==> src/rtl/wb_cdb_arbiter_pkg.sv <==
// Shared writeback constants: machine widths, CDB source count and the
// source index assignments used by the writeback arbiter and its users.
package wb_cdb_arbiter_pkg;

  localparam int unsigned ROB_DEPTH  = 32;
  localparam int unsigned WORD_WIDTH = 32;
  localparam int unsigned NUM_WB_SRC = 5;
  localparam int unsigned ROB_TAG_W  = $clog2(ROB_DEPTH);

  // Writeback source index of each execution unit on the CDB.
  typedef enum logic [2:0] {
    WB_SRC_ALU  = 3'd0,
    WB_SRC_MUL  = 3'd1,
    WB_SRC_DIV  = 3'd2,
    WB_SRC_LOAD = 3'd3,
    WB_SRC_BR   = 3'd4
  } wb_src_e;

endpackage

==> src/rtl/wb_cdb_arbiter_rr_pick.sv <==
// Combinational round-robin picker.
// Ports:
//   i_req     - request vector, one bit per source
//   i_ptr     - highest-priority index for this cycle (0..N-1)
//   o_grant_c - one-hot grant (all zero when no request)
//   o_idx_c   - encoded index of the granted source
//   o_any_c   - at least one request is set
module wb_cdb_arbiter_rr_pick #(
  parameter int unsigned N     = 5,
  parameter int unsigned IDX_W = 3
) (
  input  logic [N-1:0]     i_req,
  input  logic [IDX_W-1:0] i_ptr,
  output logic [N-1:0]     o_grant_c,
  output logic [IDX_W-1:0] o_idx_c,
  output logic             o_any_c
);

  localparam int unsigned SUM_W = IDX_W + 1;

  logic [2*N-1:0]   w_dbl;
  logic [N-1:0]     w_rot;
  logic [IDX_W-1:0] w_off;
  logic [SUM_W-1:0] w_sum;

  // Rotating the doubled vector right by ptr puts slot ptr at bit 0, so the
  // wrap from N-1 back to 0 becomes a plain lowest-bit search.
  assign w_dbl = {i_req, i_req};
  assign w_rot = N'(w_dbl >> i_ptr);

  // Lowest set bit of the rotated vector; descending loop leaves the lowest.
  always_comb begin : prio_enc
    o_any_c = 1'b0;
    w_off   = '0;
    for (int k = N - 1; k >= 0; k--) begin
      if (w_rot[k]) begin
        o_any_c = 1'b1;
        w_off   = IDX_W'(k);
      end
    end
  end

  // Undo the rotation: index = (ptr + offset) mod N.
  assign w_sum     = {1'b0, i_ptr} + {1'b0, w_off};
  assign o_idx_c   = (w_sum >= SUM_W'(N)) ? IDX_W'(w_sum - SUM_W'(N)) : IDX_W'(w_sum);
  assign o_grant_c = o_any_c ? (N'(1) << o_idx_c) : '0;

endmodule

==> src/rtl/wb_cdb_arbiter.sv <==
// Writeback arbiter: each source hands results into a private one-entry
// slot; a round-robin scheduler drains one slot per cycle onto a registered
// common data bus.
// Ports:
//   clk, rst_n - clock, asynchronous active-low reset
//   req_valid  - per-source result valid
//   req_tag    - per-source ROB tag, source i at [i*TAG_W +: TAG_W]
//   req_data   - per-source result, source i at [i*DATA_W +: DATA_W]
//   req_ready  - per-source slot can accept (combinational)
//   flush      - drop all slots and the CDB beat, block new requests
//   cdb_valid  - CDB carries a result (registered)
//   cdb_tag    - ROB tag of the result (registered)
//   cdb_data   - result value (registered)
//   cdb_src    - index of the winning source (registered)
module wb_cdb_arbiter
  import wb_cdb_arbiter_pkg::*;
#(
  parameter int unsigned NUM_SRC = NUM_WB_SRC,
  parameter int unsigned TAG_W   = ROB_TAG_W,
  parameter int unsigned DATA_W  = WORD_WIDTH
) (
  input  logic                        clk,
  input  logic                        rst_n,
  input  logic [NUM_SRC-1:0]          req_valid,
  input  logic [NUM_SRC*TAG_W-1:0]    req_tag,
  input  logic [NUM_SRC*DATA_W-1:0]   req_data,
  output logic [NUM_SRC-1:0]          req_ready,
  input  logic                        flush,
  output logic                        cdb_valid,
  output logic [TAG_W-1:0]            cdb_tag,
  output logic [DATA_W-1:0]           cdb_data,
  output logic [$clog2(NUM_SRC)-1:0]  cdb_src
);

  localparam int unsigned SRC_W = $clog2(NUM_SRC);

  logic [NUM_SRC-1:0] r_full;
  logic [TAG_W-1:0]   r_tag  [NUM_SRC];
  logic [DATA_W-1:0]  r_data [NUM_SRC];
  logic [SRC_W-1:0]   r_ptr;

  logic               r_cdb_valid;
  logic [TAG_W-1:0]   r_cdb_tag;
  logic [DATA_W-1:0]  r_cdb_data;
  logic [SRC_W-1:0]   r_cdb_src;

  logic [NUM_SRC-1:0] w_pick_grant;
  logic [NUM_SRC-1:0] w_grant;
  logic [NUM_SRC-1:0] w_load;
  logic [SRC_W-1:0]   w_gidx;
  logic               w_pick_any;
  logic               w_gvalid;
  logic [SRC_W-1:0]   w_ptr_nxt;
  logic [TAG_W-1:0]   w_sel_tag;
  logic [DATA_W-1:0]  w_sel_data;

  // Round-robin choice among full slots.
  wb_cdb_arbiter_rr_pick #(
    .N     (NUM_SRC),
    .IDX_W (SRC_W)
  ) u_rr_pick (
    .i_req     (r_full),
    .i_ptr     (r_ptr),
    .o_grant_c (w_pick_grant),
    .o_idx_c   (w_gidx),
    .o_any_c   (w_pick_any)
  );

  // Flush suppresses the grant so nothing drains and rr_ptr holds.
  assign w_gvalid = w_pick_any & ~flush;
  assign w_grant  = flush ? '0 : w_pick_grant;

  // A slot being drained this cycle can be refilled at the same edge.
  assign req_ready = {NUM_SRC{~flush}} & (~r_full | w_grant);
  assign w_load    = req_valid & req_ready;

  assign w_ptr_nxt = (w_gidx == SRC_W'(NUM_SRC - 1)) ? '0 : w_gidx + SRC_W'(1);

  // Payload of the granted slot (grant is one-hot, so OR-merge is exact).
  always_comb begin : sel_mux
    w_sel_tag  = '0;
    w_sel_data = '0;
    for (int i = 0; i < NUM_SRC; i++) begin
      if (w_grant[i]) begin
        w_sel_tag  = w_sel_tag  | r_tag[i];
        w_sel_data = w_sel_data | r_data[i];
      end
    end
  end

  // Holding slots: load on handshake, otherwise clear when drained.
  always_ff @(posedge clk or negedge rst_n) begin : slot_regs
    if (!rst_n) begin
      r_full <= '0;
      for (int i = 0; i < NUM_SRC; i++) begin
        r_tag[i]  <= '0;
        r_data[i] <= '0;
      end
    end else if (flush) begin
      r_full <= '0;
    end else begin
      for (int i = 0; i < NUM_SRC; i++) begin
        if (w_load[i]) begin
          r_full[i] <= 1'b1;
          r_tag[i]  <= req_tag[i*TAG_W +: TAG_W];
          r_data[i] <= req_data[i*DATA_W +: DATA_W];
        end else if (w_grant[i]) begin
          r_full[i] <= 1'b0;
        end
      end
    end
  end

  // CDB register and round-robin pointer; data fields hold on idle edges.
  always_ff @(posedge clk or negedge rst_n) begin : cdb_regs
    if (!rst_n) begin
      r_cdb_valid <= 1'b0;
      r_cdb_tag   <= '0;
      r_cdb_data  <= '0;
      r_cdb_src   <= '0;
      r_ptr       <= '0;
    end else if (w_gvalid) begin
      r_cdb_valid <= 1'b1;
      r_cdb_tag   <= w_sel_tag;
      r_cdb_data  <= w_sel_data;
      r_cdb_src   <= w_gidx;
      r_ptr       <= w_ptr_nxt;
    end else begin
      r_cdb_valid <= 1'b0;
    end
  end

  assign cdb_valid = r_cdb_valid;
  assign cdb_tag   = r_cdb_tag;
  assign cdb_data  = r_cdb_data;
  assign cdb_src   = r_cdb_src;

endmodule

==> config.mk <==
export PLATFORM = ihp-sg13g2
export DESIGN_NAME = wb_cdb_arbiter
export DESIGN_NICKNAME = d
export VERILOG_FILES = /design/src/rtl/wb_cdb_arbiter_pkg.sv /design/src/rtl/wb_cdb_arbiter_rr_pick.sv /design/src/rtl/wb_cdb_arbiter.sv
export SDC_FILE = /design/constraint.sdc
export NUM_CORES = 1
export LEC_CHECK = 0
export ABC_AREA = 1
export BUFFER_PORTS_ARGS = -buffer_cell sg13g2_buf_2
export CAP_MARGIN = 20
export CORE_UTILIZATION = 35
export CTS_CLUSTER_SIZE = 8
export DETAILED_ROUTE_END_ITERATION = 10
export SKIP_CTS_REPAIR_TIMING = 1
export SLEW_MARGIN = 30
export SYNTH_ARGS = -nofsm -noshare
export SYNTH_HDL_FRONTEND = slang
export SYNTH_HIERARCHICAL = 1
export SYNTH_SLANG_ARGS = --single-unit
==> constraint.sdc <==
create_clock -name clk -period 2.7 [get_ports clk]
set_clock_uncertainty 0.05 [all_clocks]
set_input_delay 0.27 -clock clk [delete_from_list [all_inputs] [get_ports clk]]
set_output_delay 0.27 -clock clk [all_outputs]
set_load 0.05 [all_outputs]
* After elaboration in Yosys (flattened, before gate mapping)
Cells that the tools add are included.
Word-level totals: bits of input ports 193, output and inout bits 46, word-level logic and storage cells 87, bits in registers 234
Cells by class: bitwise operators 14, shifts and indexed selects 2, $lt $le $gt $ge 1, mux-type cells 36, reduce and logical (&&, ||, !) cells 10, add/subtract/negate cells 3, equal/unequal tests 1
Operators by type and width (number):
- 32-bit two-way mux | 5
- 32-bit bitwise OR | 4
- 5-bit two-way mux | 8
- 5-bit bitwise OR | 5
- 3-bit two-way mux | 7
- 1-bit two-way mux | 16
- 3-bit nonzero test | 5
- 5-bit AND | 2
- 2-bit AND reduction | 5
- 10-bit by 3-bit right shift with 5-bit output | 1
- 5-bit NOT | 1
- 1-bit by 3-bit << shifter with 5-bit output (first input constant) | 1
- 3-bit by 3-bit adder with 4-bit output | 1
- 4-bit by 3-bit >= comparator with 1-bit output (second input constant) | 1
- 3-bit by 1-bit adder with 3-bit output (second input constant) | 1
- 3-bit == test (second input constant) | 1
- 3-bit subtractor (second input constant) | 1
- 1-bit AND | 1
- 1-bit NOT | 1

* Logic depth before layout (Yosys ltp)
depth after elaboration 21, depth in mapped cells 29, gate-level depth less buffers 26

* Modules after synthesis
The synthesis kept the hierarchy.
Modules (own cells, without submodules):
- wb_cdb_arbiter | seq. area each 11463.4 sq um, times used 1, cells each 1287, area an instance 20468.2 sq um
- wb_cdb_arbiter_rr_pick | seq. area each 0.0 sq um, times used 1, cells each 111, area an instance 956.2 sq um

* Least setup slack after synthesis
Ideal clock, no wire load.
kind reg2reg, start reg r_ptr[0], end reg r_data[128] (netlist name), period minus slack after synthesis 2288 ps, required time 2524 ps, path slack 412 ps, cell stages (with the launch flop) 26, arrival 2112 ps, setup time 126 ps, buffers on the path 3, cell sequence dfrbpq_1 inv_4 nand2_1 nand3_1 nand3_1 nand2_2 nor2_2 nor2b_2 nand2_2 nand2_2 inv_2 nand2_2 nand2_2 inv_1 nand2_2 nand2_2 nand2_2 nor2b_2 nor2b_1 buf_2 inv_2 a21oi_2 nand2_2 buf_8 buf_8 o21ai_1
Between the ends: word-level cells in the longest chain between the ends 16, elaborated cells on any way between the ends 22, those cells by class add/sub (2); order compare (1); shift (2); mux (13); bitwise (3); reduce/logical (1)
RTL lines:
- from (decl) | line wb_cdb_arbiter.sv:40 | logic [SRC_W-1:0] r_ptr;
- from (signal assigned) | line wb_cdb_arbiter.sv:127 | r_ptr <= w_ptr_nxt;
- 10-bit by 3-bit right shift with 5-bit output | line wb_cdb_arbiter_rr_pick.sv:29 | assign w_rot = N'(w_dbl >> i_ptr);
- 3-bit two-way mux (5 in series) | line wb_cdb_arbiter_rr_pick.sv:36 | if (w_rot[k]) begin
- 3-bit by 3-bit adder with 4-bit output * | line wb_cdb_arbiter_rr_pick.sv:44 | assign w_sum = {1'b0, i_ptr} + {1'b0, w_off};
- 4-bit by 3-bit >= comparator with 1-bit output | line wb_cdb_arbiter_rr_pick.sv:45 | assign o_idx_c = (w_sum >= SUM_W'(N)) ? IDX_W'(w_sum - SUM_W'(N)) : IDX_W'(w_sum);
- 3-bit two-way mux * | line wb_cdb_arbiter_rr_pick.sv:45
- named net w_gidx[0] | line wb_cdb_arbiter.sv:50 | logic [SRC_W-1:0] w_gidx;
- 1-bit by 3-bit << shifter with 5-bit output * | line wb_cdb_arbiter_rr_pick.sv:46 | assign o_grant_c = o_any_c ? (N'(1) << o_idx_c) : '0;
- 5-bit two-way mux * | line wb_cdb_arbiter_rr_pick.sv:46
- named net w_pick_grant[0] | line wb_cdb_arbiter.sv:47 | logic [NUM_SRC-1:0] w_pick_grant;
- 5-bit two-way mux * | line wb_cdb_arbiter.sv:71 | assign w_grant = flush ? '0 : w_pick_grant;
- 5-bit bitwise OR * | line wb_cdb_arbiter.sv:74 | assign req_ready = {NUM_SRC{~flush}} & (~r_full | w_grant);
- 5-bit AND * | line wb_cdb_arbiter.sv:74
- named net req_ready[0] | line wb_cdb_arbiter.sv:27 | output logic [NUM_SRC-1:0] req_ready,
- 5-bit AND * | line wb_cdb_arbiter.sv:75 | assign w_load = req_valid & req_ready;
- 2-bit AND reduction (no line) *
- to (signal, indexed assignment) | line wb_cdb_arbiter.sv:106 | r_data[i] <= req_data[i*DATA_W +: DATA_W];
- to (decl) | line wb_cdb_arbiter.sv:39 | logic [DATA_W-1:0] r_data [NUM_SRC];
Mark *: on every way through the listed nets, which the timed path passes. The rest lies on a longest branch. A chain may end at the register's enable or synchronous reset.

* Worst setup path in the final report
start reg r_ptr[0], end out req_ready[0]
Between the ends: word-level cells in the longest chain between the ends 14, elaborated cells on any way between the ends 20, those cells by class add/sub (2); order compare (1); shift (2); mux (13); bitwise (2)
RTL lines (line):
- 10-bit by 3-bit right shift with 5-bit output | wb_cdb_arbiter_rr_pick.sv:29
- 3-bit two-way mux (5 in series) | wb_cdb_arbiter_rr_pick.sv:36
- 3-bit by 3-bit adder with 4-bit output * | wb_cdb_arbiter_rr_pick.sv:44
- 4-bit by 3-bit >= comparator with 1-bit output | wb_cdb_arbiter_rr_pick.sv:45
- 3-bit two-way mux * | wb_cdb_arbiter_rr_pick.sv:45
- named net w_gidx[0] | wb_cdb_arbiter.sv:50
- 1-bit by 3-bit << shifter with 5-bit output * | wb_cdb_arbiter_rr_pick.sv:46
- 5-bit two-way mux * | wb_cdb_arbiter_rr_pick.sv:46
- named net w_pick_grant[0] | wb_cdb_arbiter.sv:47
- 5-bit two-way mux * | wb_cdb_arbiter.sv:71
- 5-bit bitwise OR * | wb_cdb_arbiter.sv:74
- 5-bit AND * | wb_cdb_arbiter.sv:74
- to (decl) | wb_cdb_arbiter.sv:27
Marks and branches as above.

==> impl_table.tex <==
\begin{tabular}{lr}
\hline
Metric & Value \\
\hline
\multicolumn{2}{l}{\textbf{CTS}} \\
\quad Number of levels the H-tree was split into & 3 \\
\quad Clock sinks & 234 \\
\quad CTS tree & built \\
\quad Buffer depth of the longest clock path & 3 \\
\quad CTS Buf Count & 39 \\
\quad Root buffer cell & sg13g2\_buf\_8 \\
\quad Skew-Pair Late Insertion Delay & 0.29 ns \\
\quad Clock-pin slew reported for the worst setup and hold paths after clock tree synthesis & $\sim$0.03 ns \\
\multicolumn{2}{l}{\textbf{Layout}} \\
\quad Filler cell count & roughly 3800 \\
\quad Register area & 0.01147 sq mm \\
\quad Share of final-layout standard cells stronger than drive strength 1 & between 20\% and 30\% \\
\quad Area growth syn-to-layout & 19.10\% \\
\quad Combined area of the multi-input logic cells & about 0.0075 sq mm \\
\quad Net count of the finished layout & 1968 \\
\quad Number of diodes & 0 \\
\quad Final std cell area, no fill & 0.02552 sq mm \\
\multicolumn{2}{l}{\textbf{Synth}} \\
\quad Compound-gate portion of the synthesized area & 9.417\% \\
\quad Summed instance area of the synthesized netlist & 0.02142 sq mm \\
\quad Simple-gate area share of the yosys netlist & 24.97\% \\
\quad Distinct cells, synth & 25 \\
\quad Main combinational cell family by area after synthesis & simple AND/OR/NAND/NOR gates \\
\quad Portion of the post-synthesis area used by sequential elements & 53.51\% \\
\quad Largest area contributor in the synthesized netlist & sg13g2\_dfrbpq\_1 \\
\quad Number of nets in the synthesized netlist & 1591 \\
\quad Instance count of the mapped netlist & 1398 \\
\quad Avg Synthesized Cell Area & 15.33 sq um \\
\quad Fraction of post-synthesis cell area in the top cell type by area & between 50\% and 60\% \\
\quad Post-synthesis share of cell area spent on xor and xnor gates & 0.1355\% \\
\quad Leading cell types by total area after synthesis & sg13g2\_dfrbpq\_1, sg13g2\_nand2\_1, sg13g2\_o21ai\_1, sg13g2\_nand3\_1, sg13g2\_inv\_1 \\
\quad \#FFs+latches synth & 234 \\
\quad Multiplexer share of the synthesized area & less than 1\% \\
\quad Yosys Warn Count & 4 \\
\multicolumn{2}{l}{\textbf{Floorplan}} \\
\quad Floorplan row count & 65 \\
\quad \# IOs & 239 \\
\quad DIE WIDTH & 282.4 um \\
\quad Vertical extent of the die & roughly 280 um \\
\quad Initial standard-cell utilization of the core & a little over a third \\
\quad Placeable core region & approximately 0.061 sq mm \\
\quad Total die area & 0.07976 sq mm \\
\quad Well-tap cell count & 0 \\
\multicolumn{2}{l}{\textbf{Setup path}} \\
\quad Critical path startpoint category & flop \\
\quad Start of the worst register-to-register path & r\_ptr[0] \\
\quad Required @ worst endpoint & 2.38 ns \\
\quad Worst-path maximum fanout & 7 \\
\quad Start point of the critical path & r\_ptr[0] \\
\quad WS Path Type & reg2out \\
\quad Endpoint class of the critical path & output port \\
\quad Data arrival, critical path & approximately 2.2 ns \\
\multicolumn{2}{l}{\textbf{Global routing}} \\
\quad Grt total ovfl & 0 \\
\quad Global-route wire length before repair & 76690 um \\
\quad Combined global-route utilization of all metal layers & 8.395\% \\
\quad Grt Metal2 use & 19.16\% \\
\quad Grt peak-use layer & Metal2 \\
\quad Vias in the first global route & 10490 \\
\quad Number of antenna violations at the first check in global routing & 0 \\
\quad Metal3 GRT Util & 14.64\% \\
\quad Largest net degree at the start of global routing & 9 \\
\quad Metal4 Resource Use GR & less than 1\% \\
\multicolumn{2}{l}{\textbf{Place}} \\
\quad DP Wirelength & 42040 um \\
\quad Area after detailed placement & 0.02355 sq mm \\
\quad Count of input and output buffers & 238 \\
\quad Placer's final routability congestion estimate & 0.5455 \\
\quad Pre-CTS WS & -0.04408 ns \\
\multicolumn{2}{l}{\textbf{Detailed routing}} \\
\quad Mean routed wirelength per cell & between 20 and 30 um \\
\quad Via-to-Cell Ratio & 5.668 \\
\quad Total DRC errors in the routed layout & 0 \\
\quad Number of iterations in the first detailed-routing pass & 4 \\
\quad Total routed wirelength & 52040 um \\
\quad Post-detailed-route count of antenna-violating nets & 0 \\
\quad Initial detailed-routing violation count & 427 \\
\quad Vias after detailed routing & approximately 10000 \\
\multicolumn{2}{l}{\textbf{Status}} \\
\quad Status & finished clean \\
\multicolumn{2}{l}{\textbf{Timing}} \\
\quad Fmax & 401.3 MHz \\
\quad Worst hold margin & 0.09783 ns \\
\quad Pins over their slew limit & 0 \\
\quad Pins over their fanout limit & 0 \\
\quad Worst-case setup margin in the final layout & 0.2083 ns \\
\quad Number of endpoints failing setup at the final stage & 0 \\
\quad Fin Setup TNS & 0 ns \\
\quad Share of the clock period used by the worst path & 92.29\% \\
\quad Final critical path time including I/O delays and setup & between 2 and 2.5 ns \\
\quad Actual slew at the worst max-slew pin & 0.4345 ns \\
\quad Relative slew margins & 82.67\% \\
\quad Total count of hold-check failures in the final report & 0 \\
\multicolumn{2}{l}{\textbf{Power and ir drop}} \\
\quad Combinational share of power & 38.4\% \\
\quad Cell Int Power & 11.38 mW \\
\quad Power density cells & about 680 mW/mm\^{}2 \\
\quad Clock power share & 17.7\% \\
\quad Max VDD drop & 14.30 mV \\
\quad Leakage Power & 2334 nW \\
\quad Sequential cell fraction of total power & 43.9\% \\
\quad Switching part of the total & 34.44\% \\
\quad Post-route total power & 17.37 mW \\
\quad Psw & 5.981 mW \\
\multicolumn{2}{l}{\textbf{Worst hold path}} \\
\quad Hold WC Path Type & in2reg \\
\quad Startpoint of the most critical hold path & req\_data[77] \\
\multicolumn{2}{l}{\textbf{Flow run}} \\
\quad Max-Cap Viols & 0 \\
\hline
\end{tabular}
==> cells by family after synthesis <==
family,after synthesis
and+or+nand+nor,656
AOI/OAI and AO/OA,219
DFF,234
muxes,1
xor gates and xnor gates,2
buffers and inverters,286
==> path summary, 6_finish.rpt <==
check                          endpoint  depth (start not counted)  slack [ns]
hold reg to reg             r_data[148]                          2        0.24
min in group asynchronous    r_data[47]                          1        0.19
setup reg to reg           cdb_data[14]                         24        0.22
hold / removal               r_data[77]                          3         0.1
setup / recovery           req_ready[0]                         21        0.21
max in group asynchronous    cdb_tag[0]                          5        1.56
==> critical path: stages (launching register included) <==
cell and delay (ns):
sg13g2_dfrbpq_2 0.22, sg13g2_buf_1 0.08, sg13g2_nand2_1 0.05, sg13g2_nand3_1 0.12
sg13g2_nand3_1 0.06, sg13g2_nand2_1 0.08, sg13g2_nor2_2 0.10, sg13g2_nor2b_2 0.14
sg13g2_nand2_2 0.07, sg13g2_nand2_2 0.06, sg13g2_inv_2 0.04, sg13g2_nand2_2 0.05
sg13g2_nand2_2 0.07, sg13g2_inv_1 0.07, sg13g2_nand2_2 0.06, sg13g2_nand2_2 0.05
sg13g2_nand2_2 0.08, sg13g2_nor2b_2 0.06, sg13g2_nor2b_2 0.13, sg13g2_inv_2 0.06
sg13g2_a21oi_2 0.10, sg13g2_buf_8 0.12
==> synth_stat cells (all sizes together) <==
| library cell | n |
|---|---|
| inv | 206 |
| nand3 | 156 |
| a21oi | 29 |
| nor2b | 42 |
| mux2 | 1 |
| a21o | 1 |
| nand2 | 364 |
| dfrbpq | 234 |
| and2 | 1 |
| nand2b | 40 |
| o21ai | 189 |
| buf | 80 |
| xnor2 | 2 |
| nor2 | 53 |
==> state kept, by name (all words and copies together), names as in the netlist <==
register	flops
r_data	160
r_full	5
cdb_src	3
r_tag	25
cdb_data	32
cdb_valid	1
cdb_tag	5
r_ptr	3
==> power groups by stage <==
stage / combinational, mW / sequential (mW) / clock (mW)
finish: 6.67 / 7.63 / 3.07
global route: 7.41 / 7.76 / 3.22
CTS: 6.44 / 7.64 / 3.10
detailed placement: 6.42 / 7.66 / 0
global placement: 6.31 / 7.64 / 0
floorplan: 4.23 / 7.90 / 0
==> through the flow <==
step / std cells / util (%)
final: 1776 / 42.09
after floorplan: 1398 / -
after detailed placement: 1722 / 38.84
after global placement: 1722 / 38.84
after global routing: 1776 / 42.09
after CTS: 1764 / 41.66
==> area by class of cell <==
| cell class | instances | share of cell area, % |
|---|---|---|
| Inverter | 206 | 4.579 |
| Clock buffer | 42 | 6.698 |
| Multi-Input combinational cell | 878 | 29.22 |
| Sequential cell | 234 | 44.95 |
| Timing Repair Buffer | 416 | 14.55 |
==> placed cells by master (no fill, tap or decap) <==
master / synthesis / layout
sg13g2_a21o_1: 1 / 1
sg13g2_a21oi_1: 24 / 23
sg13g2_a21oi_2: 5 / 6
sg13g2_and2_2: 0 / 1
sg13g2_buf_1: 5 / 127
sg13g2_buf_16: 1 / 33
sg13g2_buf_2: 25 / 268
sg13g2_buf_4: 9 / 15
sg13g2_buf_8: 40 / 15
sg13g2_dfrbpq_1: 234 / 230
sg13g2_dfrbpq_2: 0 / 4
sg13g2_inv_1: 199 / 196
sg13g2_inv_2: 3 / 6
sg13g2_inv_4: 2 / 2
sg13g2_inv_8: 2 / 2
sg13g2_mux2_1: 1 / 1
sg13g2_nand2_1: 335 / 332
sg13g2_nand2_2: 29 / 32
sg13g2_nand2b_1: 40 / 40
sg13g2_nand3_1: 156 / 156
sg13g2_nor2_1: 51 / 48
sg13g2_nor2_2: 2 / 5
sg13g2_nor2b_1: 30 / 27
sg13g2_nor2b_2: 12 / 15
sg13g2_o21ai_1: 189 / 189
sg13g2_xnor2_1: 2 / 2
==> metal layers <==
layer	share of wire, %	wire length [um]
Metal5	0	0
Metal2	49	25670
Metal4	2.6	1333
Metal3	48	25030
(Power assumes the default switching activity.)
